### src/rtl/demux_1x4_reg.sv
// demux_1x4_reg: registered 1-to-4 dispatch demultiplexer with valid/ready handshakes.
// One producer word is steered by `control` into one of four single-entry slots.
// Each slot drains independently to its own consumer.
// in_ready depends only on `control` and the selected slot's state, so a stalled
// slot blocks only the words aimed at it.
// Optional build macro DEMUX_STATS_EN adds the clear_stats input and the
// xfer_count output: four saturating 8-bit per-slot acceptance counters.
// Data width comes from `INSTRUCTION_WIDTH (default 32).

`ifndef INSTRUCTION_WIDTH
`define INSTRUCTION_WIDTH 32
`endif

module demux_1x4_reg #(
  parameter int WIDTH = `INSTRUCTION_WIDTH
) (
  input  logic             clk,
  input  logic             rst_n,
  input  logic [1:0]       control,
  input  logic             in_valid,
  output logic             in_ready,
  input  logic [WIDTH-1:0] in_data,
  output logic [3:0]       out_valid,
  input  logic [3:0]       out_ready,
  output logic [WIDTH-1:0] out1,
  output logic [WIDTH-1:0] out2,
  output logic [WIDTH-1:0] out3,
  output logic [WIDTH-1:0] out4
`ifdef DEMUX_STATS_EN
  ,
  input  logic             clear_stats,
  output logic [31:0]      xfer_count
`endif
);

  logic [3:0]       valid_q;
  logic [3:0]       valid_d;
  logic [WIDTH-1:0] data_q [4];
  logic [3:0]       wr_en_s;
  logic             sel_valid_s;
  logic             sel_ready_s;
  logic             accept_s;

  // Look up the state and the consumer-ready of the slot addressed by control.
  always_comb begin
    sel_valid_s = 1'b0;
    sel_ready_s = 1'b0;
    case (control)
      2'd0: begin
        sel_valid_s = valid_q[0];
        sel_ready_s = out_ready[0];
      end
      2'd1: begin
        sel_valid_s = valid_q[1];
        sel_ready_s = out_ready[1];
      end
      2'd2: begin
        sel_valid_s = valid_q[2];
        sel_ready_s = out_ready[2];
      end
      2'd3: begin
        sel_valid_s = valid_q[3];
        sel_ready_s = out_ready[3];
      end
      default: begin
        sel_valid_s = 1'b0;
        sel_ready_s = 1'b0;
      end
    endcase
  end

  // The selected slot can take a word if it is empty or is being drained this cycle.
  assign in_ready = !sel_valid_s || sel_ready_s;
  assign accept_s = in_valid && in_ready;

  // Decode the accepted word into a one-hot slot write enable.
  always_comb begin
    wr_en_s = 4'b0000;
    if (accept_s) begin
      wr_en_s[control] = 1'b1;
    end else begin
      wr_en_s = 4'b0000;
    end
  end

  // Slot next state: a fill wins over a drain, so a simultaneous drain and fill keeps the slot FULL.
  always_comb begin
    valid_d = valid_q;
    for (int i = 0; i < 4; i++) begin
      if (wr_en_s[i]) begin
        valid_d[i] = 1'b1;
      end else if (out_ready[i]) begin
        valid_d[i] = 1'b0;
      end else begin
        valid_d[i] = valid_q[i];
      end
    end
  end

  // Slot valid flags; reset empties all slots immediately, dropping any in-flight word.
  always_ff @(posedge clk or negedge rst_n) begin
    if (!rst_n) begin
      valid_q <= 4'b0000;
    end else begin
      valid_q <= valid_d;
    end
  end

  // Slot data registers load only on a write, so a drained slot keeps its last word.
  always_ff @(posedge clk or negedge rst_n) begin
    if (!rst_n) begin
      for (int i = 0; i < 4; i++) begin
        data_q[i] <= {WIDTH{1'b0}};
      end
    end else begin
      for (int i = 0; i < 4; i++) begin
        if (wr_en_s[i]) begin
          data_q[i] <= in_data;
        end else begin
          data_q[i] <= data_q[i];
        end
      end
    end
  end

  assign out_valid = valid_q;
  assign out1      = data_q[0];
  assign out2      = data_q[1];
  assign out3      = data_q[2];
  assign out4      = data_q[3];

`ifdef DEMUX_STATS_EN
  logic [7:0] cnt_q [4];

  // Per-slot acceptance counters; saturate at 255, and a clear wins over a same-cycle acceptance.
  always_ff @(posedge clk or negedge rst_n) begin
    if (!rst_n) begin
      for (int i = 0; i < 4; i++) begin
        cnt_q[i] <= 8'd0;
      end
    end else if (clear_stats) begin
      for (int i = 0; i < 4; i++) begin
        cnt_q[i] <= 8'd0;
      end
    end else begin
      for (int i = 0; i < 4; i++) begin
        if (wr_en_s[i] && (cnt_q[i] != 8'hFF)) begin
          cnt_q[i] <= cnt_q[i] + 8'd1;
        end else begin
          cnt_q[i] <= cnt_q[i];
        end
      end
    end
  end

  assign xfer_count = {cnt_q[3], cnt_q[2], cnt_q[1], cnt_q[0]};
`endif

endmodule

### config.mk
export PLATFORM = asap7
export DESIGN_NAME = demux_1x4_reg
export DESIGN_NICKNAME = d
export VERILOG_FILES = /design/src/rtl/demux_1x4_reg.sv
export SDC_FILE = /design/constraint.sdc
export NUM_CORES = 1
export LEC_CHECK = 0
export BUFFER_PORTS_ARGS = -buffer_cell BUFx2_ASAP7_75t_R
export CAP_MARGIN = 20
export CORE_AREA = 1.5 1.5 16.2 16.4
export CORNER = TC
export DETAILED_ROUTE_END_ITERATION = 8
export DIE_AREA = 0 0 17.7 17.9
export PLACE_DENSITY_LB_ADDON = 0.2
export SLEW_MARGIN = 5
export SYNTH_ARGS = -nofsm -noshare
export SYNTH_HDL_FRONTEND = slang
export SYNTH_SLANG_ARGS = --single-unit
### constraint.sdc
# times in ps, capacitances in fF
create_clock -name clk -period 300 [get_ports clk]
set_clock_uncertainty 15 [all_clocks]
set_input_delay 30 -clock clk [delete_from_list [all_inputs] [get_ports clk]]
set_output_delay 30 -clock clk [all_outputs]
set_load 2 [all_outputs]
Word-level counts from Yosys, hierarchy flattened
Index checks and enable logic that the tools add are counted.

Bits of input ports: 41. Word-level logic and storage cells: 35. Output and inout port bits: 133. Bits in registers: 132.

Reduce and logical (&&, ||, !) cells: 9. Mux-type cells: 13. Eq/ne operators: 3. Magnitude comparators: 2.

Operators with widths (count): 2-to-1 mux 1 bit (9); one-hot mux 1 bit (4 select lines) (2); nonzero test 2 bit (4); equality test 2 bit (second input constant) (2); 2-to-1 mux 4 bit (1); less-than comparator 2 x 3 -> 1 bit (second input constant) (1); demux 1 bit (select 2 bit) (1); equality test 2 x 1 -> 1 bit (second input constant) (1); >= comparator 2 x 1 -> 1 bit (second input constant) (1); logical AND 1 bit (2); logical NOT 2 bit (1); logical NOT 1 bit (1); logical OR 1 bit (1).

Depth between registers and ports, before layout
Gate-level depths: netlist (run 1).

Depth after elaboration: 7. Depth in mapped cells: 5. Depth with buffers taken out: 3.

Worst setup path before layout (run 1)
Ideal clock, no wire load.

Kind: reg-to-reg. From: register valid_q[2] (netlist: out_valid[2]). To: register data_q, in the netlist out3[10]. Stages on the path, launching flop included: 5. Path buffers: 1. Library setup time: 18.8 ps. Period minus slack after synthesis: 214.7 ps. Required time: 266.2 ps. Setup slack: 85.3 ps. Data arrival time: 180.9 ps. Cell sequence: DFFASRHQNx1 OR3x1 AND4x1 BUFx3 OA21x2.

Longest elaborated chain between the ends: 5.

RTL lines: start, declared (RTL line 36) `logic [3:0] valid_q;`; start signal, assigned (RTL line 105) `valid_q <= valid_d;`; one-hot mux 1 bit (4 select lines) (RTL line 48) `case (control)`; logical NOT 1 bit (RTL line 73) `assign in_ready = !sel_valid_s || sel_ready_s;`; logical OR 1 bit (RTL line 73); logical AND 1 bit (RTL line 74) `assign accept_s = in_valid && in_ready;`; 2-to-1 mux 4 bit (RTL line 79) `if (accept_s) begin`; end signal, assigned by index (RTL line 113) `data_q[i] <= {WIDTH{1'b0}};`; end signal, assigned by index (RTL line 118) `data_q[i] <= in_data;`; end signal, assigned by index (RTL line 120) `data_q[i] <= data_q[i];`; end, declared (RTL line 38) `logic [WIDTH-1:0] data_q [4];`.

Every way passes these cells. A chain may end at the register's enable or synchronous reset.

Final worst setup path (run 1)
From: register valid_q[2] (netlist: out_valid[2]). To: output port in_ready.

Longest elaborated chain between the ends: 3.

RTL lines: one-hot mux 1 bit (4 select lines) (RTL line 48); logical NOT 1 bit (RTL line 73); logical OR 1 bit (RTL line 73); end, declared (RTL line 21) `output logic in_ready,`.

Every way passes these cells.

==> results of run 1 <==
==> worst reg2reg max path, stage by stage, from the launching register on <==
cell and delay [ps]:
DFFASRHQNx1 66, OA211x2 43, BUFx3 46, AOI21x1 34, AO21x1 20, BUFx2 18
==> Yosys cell counts <==
library cell and n:
BUFx4f 1, AND4x2 1, BUFx6f 7, BUFx2 28, AO21x1 65, NOR2x1 2, NAND2x1 1, AOI21x1 64
DFFASRHQNx1 132, OR3x1 2, INVx1 135, OA21x2 65, AND2x4 2, OAI21x1 1, OR5x1 32, TIEHIx1 1
AND4x1 1, OR2x2 4, AO21x2 1, OA211x2 3, OR4x1 32, INVx3 1, BUFx3 14
==> registers in the layout, indices dropped and copies added, names as in the netlist <==
signal     flops
out_valid      4
out1          32
out3          32
out2          32
out4          32
==> layout make-up <==
cell class / count / area [µm²] / area share, %
Inverter: 136 / 5.978 / 4.820
Clock inverter: 10 / 0.9040 / 0.7289
Sequential cell: 132 / 50.04 / 40.35
Clock buffer: 21 / 3.922 / 3.162
Tie cell: 132 / 5.774 / 4.656
Multi-Input combinational cell: 276 / 28.65 / 23.10
Timing Repair Buffer: 340 / 25.60 / 20.64
Tap cell: 108 / 3.149 / 2.539
==> layer usage <==
layer | wire length (µm) | GRT usage [%] | up-vias
M7 | 0 | 0 | -
M6 | 0 | 0 | 0
M5 | 85 | 2.428 | 0
M4 | 285 | 3.337 | 107
M3 | 1243 | 19.61 | 580
M2 | 930 | 22.45 | 4229
M1 | - | - | 2724
==> layout by cell type, fill, tap and decap left out <==
| cell | netlist | final |
|---|---|---|
| BUFx2 | 28 | 319 |
| INVx1 | 135 | 135 |
| DFFASRHQNx1 | 132 | 132 |
| TIEHIx1 | 1 | 132 |
| OA21x2 | 65 | 65 |
| AO21x1 | 65 | 65 |
| AOI21x1 | 64 | 64 |
| OR5x1 | 32 | 32 |
| OR4x1 | 32 | 32 |
| BUFx10 | 0 | 19 |
| BUFx3 | 14 | 15 |
| BUFx6f | 7 | 6 |
| OR2x2 | 4 | 4 |
| INVx5 | 0 | 4 |
| INVx4 | 0 | 4 |
| INVx3 | 1 | 3 |
| OA211x2 | 3 | 3 |
| OR3x1 | 2 | 2 |
| NOR2x1 | 2 | 2 |
| AND2x4 | 2 | 2 |
| BUFx4 | 0 | 2 |
| AND4x2 | 1 | 1 |
| AND4x1 | 1 | 1 |
| NAND2x1 | 1 | 1 |
| AO21x2 | 1 | 1 |
| OAI21x1 | 1 | 1 |
==> how the worst max path moves through the flow <==
stage,end,cells after the start
global placement,out3[6],4
detailed placement,out3[3],4
floorplan,out3[10],4
global route,in_ready,4
CTS,in_ready,4
finish,in_ready,4
==> power groups by stage <==
stage / Clock [W] / Combinational [W] / Sequential, W
2_1_floorplan: 0 / 0.000294 / 0.000640
3_3_place_gp: 0 / 0.000460 / 0.000648
3_5_place_dp: 0 / 0.000462 / 0.000648
4_1_cts: 0.000511 / 0.000514 / 0.000639
5_1_grt: 0.000528 / 0.000541 / 0.000645
6_report: 0.000506 / 0.000513 / 0.000639
==> cells by family (layout without fill, tap and decap cells) <==
| logic type | count (synthesis) | count (layout) | synth area share, % |
|---|---|---|---|
| flops | 132 | 132 | 56.15 |
| simple gates | 77 | 77 | 9.310 |
| buf+inv | 186 | 507 | 11.65 |
| compound gates | 199 | 199 | 22.84 |
| other cells | 1 | 132 | 0.04908 |
==> metrics by stage <==
stage / instances / cell area (µm²) / util [%] / TNS, ps
4_1_cts: 1152 / 123.8 / 57.80 / -5.384
6_report: 1155 / 124.0 / 57.91 / -1.843
5_1_grt: 1155 / 124.0 / 57.91 / -11.72
3_3_place_gp: 976 / 108.4 / 50.60 / 0
2_1_floorplan: 726 / 94.84 / - / 0
3_5_place_dp: 976 / 108.4 / 50.60 / 0
==> repair_timing <==
item / 4_1_cts / 5_1_grt
resized for setup: 1 / 0
pin swaps: 1 / 1
hold buffers: 144 / 2
setup buffers: 1 / 1
hold endpoints to repair: 173 / 3
gates cloned: 0 / 0
setup endpoints to repair: 1 / 1
==> impl_metrics.ini, run 1 <==
[floorplanning]
boundaryPins = 174
initial_utilization_pct = 41.61
die_x_um = 17.70
design.die.area_um2 = 316.8
die_h_um = 17.90
coreArea_um2 = 214.2
rows = 54

[outcome]
violations = setup timing
run_status = finished with violations

[route]
vias_per_cell = 6.615
wire_per_inst_um = 2.203
remaining_drc_errors = 0
finalWirelength_mm = 2.544
vias = 7640
drtAntennaViolNets = 0
drt_iter0_drc = 166
firstDrtPassIters = 4

[yosys]
synth_area_um2 = 89.11
seq_area_frac_synth_pct = 56.15
ys_ff_latch = 132
synth_cell_types = 23
yosys.area.top_type = DFFASRHQNx1
syn-mean-instance-area_um2 = 0.1498
synthCells = 595
synth_warnings = 1
synth_area_leaders = DFFASRHQNx1 56%, AOI21x1 8.4%, OA21x2 7.4%, INVx1 6.6%, AO21x1 6.4%
synth_top_area_share_pct = 56.15

[worst_setup_path]
crit_required_ps = 255
crit_family = flip-flops
r2r_start = out_valid[1]
critPathCaptureType = primary output
reg2reg_setup_slack_ps = 40
critical_path_buf_inv_count = 1
slowest_delay_ps = 61
ff2ff_path_depth = 5
critPathKind = register to primary output
critPathMaxFanout = 2
critPathSlowestCell = DFFASRHQNx1
critPathLaunch = out_valid[2]
worstPathCellList = OR3x1 > OA211x2 > AO21x1 > BUFx3
critPathArrivalTime_ps = 257
crit_path_start_kind = register
r2r-end = out2[5]

[timing]
hold_viol = 0
setup_ws_ps = -1.843
relSlewSlack_pct = 41.00
maxSlewViolCount = 0
setup_violations = 1
fin_crit_ps = 301.8
fin_crit_sh_pct = 100.6
max_freq_mhz = 3313
worst_hold_slack_ps = 6.168
grt_setup_unrepaired = true
worstMarginPinSlew_ps = 188.8

[power]
power_density_nw_per_um2 = 13360
p_switching_w = 0.0005421
totalPowerFinal_w = 0.001657
combPwrFrac_pct = 30.9
leakagePower_nw = 82.75
p_int_w = 0.001115
ir_worst_vdd_mv = 4.300
clkPwrFrac_pct = 30.5
sw_frac_of_total_pct = 32.71
power_frac_seq_pct = 38.5

[clock_network]
clk_latency_ps = 83
h-tree-depth = 4
clockBufferDepth = 2
clock_sinks = 132
cts_tree = built
cts_made_buffers = 17
clk_pin_slew_worst_paths_ps = 15
cts-root-buf = BUFx4

[placement]
place_ws_ps = 54.61
hpwl_mm = 1.710
globalplace.congestion = 0.5441
io_buffer_count = 173

[global_route]
grt_pass1_vias = 6909
grt_pass1_wl_mm = 3.943
grt_max_degree = 60
grt_usage_pct = 9.772
overflow = 0

[min_path]
hold_end = out_valid[3]
min_delay_path_depth = 5
min_path_type = primary input to register
min_from = control[0]

[final_layout]
area_delta_synth_final_pct = 39.17
fill_cells = 1193
drive_above_1_share_pct = 42.79
diodes = 0
finalNetCount = 1076

[flow_run]
max_cap_violations = 0
Note: power is estimated with default switching activity, not from simulation.
==> run 2: changes to the inputs <==
--- a/config.mk
+++ b/config.mk
@@ -14,3 +14,3 @@
 export PLACE_DENSITY_LB_ADDON = 0.2
-export SLEW_MARGIN = 5
+export SLEW_MARGIN = 20
 export SYNTH_ARGS = -nofsm -noshare
==> constraint.sdc (replaced) <==
# times in ps, capacitances in fF
create_clock -name clk -period 300 [get_ports clk]
set_clock_uncertainty 15 [all_clocks]
set_input_delay 60 -clock clk [delete_from_list [all_inputs] [get_ports clk]]
set_output_delay 60 -clock clk [all_outputs]
set_load 2 [all_outputs]
==> run 2 against run 1 <==
Against the previous run:
- the run still ends with setup timing unresolved
- non-clock buffer count fell by 107
- sequential share of layout area rose by 2.5 points
- worst setup slack got worse by 33 ps
- utilization fell by 3.4 points
- critical path type unchanged
- largest cell class unchanged
==> impl_metrics.ini, run 2 (synthesis gave the netlist of run 1 again) <==
[outcome]
run_status = finished with violations
violations = setup timing

[route]
wl_m2_um = 944
firstDrtPassIters = 3
remaining_drc_errors = 0
vias = 7094
drt_iter0_drc = 131
drtAntennaViolNets = 0
finalWirelength_mm = 2.454
dr_wl_m3_mm = 1.166
wl_m4_um = 244
wire_per_inst_um = 2.339
vias_per_cell = 6.763

[min_path]
min_from = out_ready[1]
min_path_type = primary input to register

[timing]
relSlewSlack_pct = 40.32
hold_viol = 0
setup_violations = 1
max_freq_mhz = 2988
worstMarginPinSlew_ps = 191.0
setup_ws_ps = -34.69
fin_crit_sh_pct = 111.6
grt_setup_unrepaired = true
worst_hold_slack_ps = 5.624
fin_crit_ps = 334.7
maxSlewViolCount = 0

[power]
ir_worst_vdd_mv = 4.125
sw_frac_of_total_pct = 31.94
combPwrFrac_pct = 28.3
clkPwrFrac_pct = 33.0
leakagePower_nw = 76.16
power_density_nw_per_um2 = 14140
power_frac_seq_pct = 38.7
p_int_w = 0.001124
p_switching_w = 0.0005275

[final_layout]
area_delta_synth_final_pct = 31.04
final_common_cell = BUFx2
multi_input_area_um2 = 28.65
layout_common_cells = 209 x BUFx2, 135 x INVx1, 132 x DFFASRHQNx1, 132 x TIEHIx1
finalNetCount = 969
fill_cells = 1178
drive_above_1_share_pct = 36.34
final_area_um2 = 116.8
finish.utilization_pct = 54.53
instances_no_fill = 1049
ff_latch_area_um2 = 50.04
diodes = 0

[clock_network]
clock_sinks = 132
clk_latency_ps = 83
cts_tree = built
cts-root-buf = BUFx4
clockBufferDepth = 2
cts_made_buffers = 17
clk_pin_slew_worst_paths_ps = 16
h-tree-depth = 4

[floorplanning]
boundaryPins = 174
initial_utilization_pct = 41.61
die_x_um = 17.70
rows = 54
die_h_um = 17.90
design.die.area_um2 = 316.8
coreArea_um2 = 214.2

[global_route]
grt_pass1_wl_mm = 3.702
grt_max_degree = 65
grt_usage_pct = 9.319
grt_pass1_vias = 6262
overflow = 0

[worst_setup_path]
critPathArrivalTime_ps = 260
crit_required_ps = 225
crit_path_start_kind = register
critPathCaptureType = primary output
critPathLaunch = out_valid[2]
r2r_start = out_valid[2]
critPathMaxFanout = 2
critPathKind = register to primary output

[placement]
place_area_um2 = 108.6
globalplace.congestion = 0.5511
hpwl_mm = 1.701
dp_cells = 978
place_ws_ps = 30.26
io_buffer_count = 173

[flow_run]
max_cap_violations = 0
==> run 2: final timing paths <==
path	to	slack, ps	cells after the start
max reg2reg	out3[0]	55	5
min reg2reg	out2[9]	57	2
max	in_ready	-35	4
max in group asynchronous	out4[19]	187	3
min in group asynchronous	out4[6]	8	3
min	out_valid[1]	6	4
==> run 2: layer usage <==
layer | share of wire (%) | GRT usage, % | vias to the layer above
M4 | 9.9 | 3.228 | 114
M7 | 0 | 0 | -
M6 | 0 | 0 | 2
M2 | 38 | 21.79 | 3951
M1 | - | - | 2511
M5 | 4.0 | 2.921 | 2
M3 | 48 | 17.88 | 514
==> run 2: power by group through the flow <==
| stage | combinational [W] | clock, W | sequential (W) |
|---|---|---|---|
| 6_report | 0.000468 | 0.000545 | 0.000638 |
| 5_1_grt | 0.000495 | 0.000566 | 0.000644 |
| 4_1_cts | 0.000474 | 0.000548 | 0.000639 |
| 3_5_place_dp | 0.000464 | 0 | 0.000648 |
| 3_3_place_gp | 0.000462 | 0 | 0.000648 |
| 2_1_floorplan | 0.000294 | 0 | 0.000640 |
==> run 2: final cells by class <==
cell class / count / share of cell area (%)
clock buffers: 23 / 3.883
clock inverters: 9 / 0.6618
inverters: 136 / 5.119
multi-input cells: 276 / 24.53
flip-flops and latches: 132 / 42.85
well taps: 108 / 2.697
tie cells: 132 / 4.944
repair buffers: 233 / 15.31
==> run 2: stage by stage <==
step	setup TNS (ps)	total power [W]
2_1_floorplan	0	0.0009347
3_3_place_gp	0	0.001109
3_5_place_dp	0	0.001112
4_1_cts	-36.67	0.001661
5_1_grt	-44.99	0.001705
6_report	-34.69	0.001652
==> run 2: critical path, cell delays in order (launching register included) <==
cell,delay (ps)
DFFASRHQNx1,62
OR3x1,34
OA211x2,36
AO21x1,23
BUFx3,20
==> run 2: what timing repair did <==
action | CTS | global route
endpoints found under the setup margin | 1 | 1
setup buffers | 1 | 0
gates resized for setup | 1 | 0
endpoints found under the hold margin | 102 | 1
pin swaps | 1 | 1
hold buffers | 37 | 1
==> run 3: changes to the inputs <==
CORE_AREA = 0.8 0.8 15.5 15.7   (was 1.5 1.5 16.2 16.4)
DIE_AREA = 0 0 16.3 16.5   (was 0 0 17.7 17.9)
PLACE_DENSITY = 0.7   (was unset)
PLACE_DENSITY_LB_ADDON = unset   (was 0.2)
==> run 3 against run 2 <==
Against the previous run:
- the flow still finishes with violations (setup timing)
- maximum frequency fell by 1.7%
- hold slack got worse by 0.68 ps
- sequential power about the same
- critical path depth unchanged
- first-iteration DRC count up 33%
- sequential share of layout area about the same
- utilization shrank 0.98 points
- flip-flop and latch count unchanged
==> impl_metrics.ini, run 3 (synthesis gave the netlist of run 1 again) <==
[power]
power_density_nw_per_um2 = 14070
clkPwrFrac_pct = 32.8
combPwrFrac_pct = 28.3
ir_worst_vdd_mv = 4.593
leakagePower_nw = 76.01
p_int_w = 0.001116
power_frac_seq_pct = 38.9
p_switching_w = 0.0005280
totalPowerFinal_w = 0.001644
sw_frac_of_total_pct = 32.12

[global_route]
grt_max_degree = 36
grt_pass1_wl_mm = 3.509
grt_pass1_vias = 6466
overflow = 0
grt_usage_pct = 10.50

[placement]
globalplace.congestion = 0.5565
io_buffer_count = 173
hpwl_mm = 1.626

[timing]
setup_ws_ps = -40.64
worstMarginPinSlew_ps = 115.3
maxSlewViolCount = 0
fin_crit_ps = 340.6
fin_crit_sh_pct = 113.5
grt_setup_unrepaired = true
setup_violations = 1
setup_tns_ps = -40.64
max_freq_mhz = 2936
hold_viol = 0
relSlewSlack_pct = 63.97

[flow_run]
max_cap_violations = 0

[clock_network]
cts_made_buffers = 17
clock_sinks = 132
cts_tree = built
h-tree-depth = 4
clockBufferDepth = 2
postCtsSetupBuffers = 0
cts-root-buf = BUFx4
clk_pin_slew_worst_paths_ps = 16
clk_latency_ps = 82

[final_layout]
fill_cells = 1178
drive_above_1_share_pct = 36.48
diodes = 0
final_common_cell = BUFx2
finalNetCount = 971
area_delta_synth_final_pct = 31.05
layout_common_cells = 209 x BUFx2, 135 x INVx1, 132 x DFFASRHQNx1, 132 x TIEHIx1

[worst_setup_path]
crit_path_start_kind = register
worstPathCellList = OR3x1 > OA211x2 > AO21x1 > BUFx3
critPathLaunch = out_valid[2]
r2r_start = out_valid[0]
crit_cells = 4
critPathCaptureType = primary output
ff2ff_path_depth = 4
critPathKind = register to primary output
critical_path_buf_inv_count = 1
crit_family = flip-flops
crit_required_ps = 225
critPathMaxFanout = 3
critPathSlowestCell = DFFASRHQNx1
critPathArrivalTime_ps = 266
slowest_delay_ps = 67

[route]
drtAntennaViolNets = 0
wl_m2_um = 806
dr_wl_m3_mm = 1.076
wire_per_inst_um = 2.162
firstDrtPassIters = 3
drt_iter0_drc = 174
vias_per_cell = 6.720
remaining_drc_errors = 0
finalWirelength_mm = 2.277
vias = 7076
wl_m4_um = 299

[min_path]
min_from = in_data[15]
min_path_type = primary input to register
min_delay_path_depth = 3

[outcome]
violations = setup timing
run_status = finished with violations

[floorplanning]
die_x_um = 16.30
boundaryPins = 174
coreArea_um2 = 218.1
die_h_um = 16.50
initial_utilization_pct = 40.86
rows = 55
design.die.area_um2 = 269.0
## run 3: changes by cell type in the layout (fill, tap and decap cells not counted)
cell and change:
INVx3 -2, INVx4 +2, BUFx8 +3, BUFx6f -3
BUFx10 -3, INVx5 -1, BUFx3 +5, INVx6 +1
## run 3: power by group through the flow
| stage | logic [W] | clock network, W | registers, W |
|---|---|---|---|
| finish | 0.000465 | 0.000540 | 0.000639 |
| global route | 0.000490 | 0.000560 | 0.000645 |
| CTS | 0.000468 | 0.000542 | 0.000640 |
| detailed placement | 0.000458 | 0 | 0.000648 |
| global placement | 0.000455 | 0 | 0.000647 |
| floorplan | 0.000294 | 0 | 0.000640 |
## run 3: final timing paths
| kind | slack, ps | end |
|---|---|---|
| worst min register to register | 57 | out2[18] |
| worst min-delay path | 5 | out4[15] |
| max in group asynchronous | 164 | out4[9] |
| worst max register to register | 52 | out1[13] |
| min in group asynchronous | 7 | out4[22] |
| worst max-delay path | -41 | in_ready |
## run 3: cell type report
class / count / area [µm²] / share of cell area, %
clock buffers: 23 / 4.447 / 3.808
repair buffers: 235 / 17.88 / 15.31
tie cells: 132 / 5.774 / 4.944
inverters: 136 / 5.978 / 5.119
clock inverters: 9 / 0.8165 / 0.6991
well taps: 110 / 3.208 / 2.747
multi-input cells: 276 / 28.65 / 24.53
flip-flops and latches: 132 / 50.04 / 42.85
## run 3: worst register-to-register path: stages (launching register included)
cell	delay, ps
DFFASRHQNx1	67
OR3x1	24
AND4x2	62
BUFx6f	34
OA21x2	26
## run 3: through the flow
step,instances,area [µm²],util (%),hold slack (ps),setup slack [ps]
finish,1053,116.8,53.54,4.948,-40.64
global route,1053,116.8,53.54,1.571,-52.44
CTS,1053,116.8,53.54,2.835,-44.30
detailed placement,983,108.7,49.85,56.73,24.00
global placement,983,108.7,49.85,56.84,22.94
floorplan,726,94.84,-,23.84,52.28
## run 3: what timing repair did
action / CTS / global route
setup endpoints to repair: 1 / 1
endpoints found under the hold margin: 108 / 0
pin swaps: 1 / 0
hold buffers: 38 / 0
gates resized for setup: 1 / 0
cloned: 0 / 0
## run 3: routing by layer
metal	up-vias	global-route usage (%)
M1	2515	-
M2	3832	24.47
M3	614	20.41
M4	113	4.104
M5	2	2.910
M6	0	0
M7	-	0
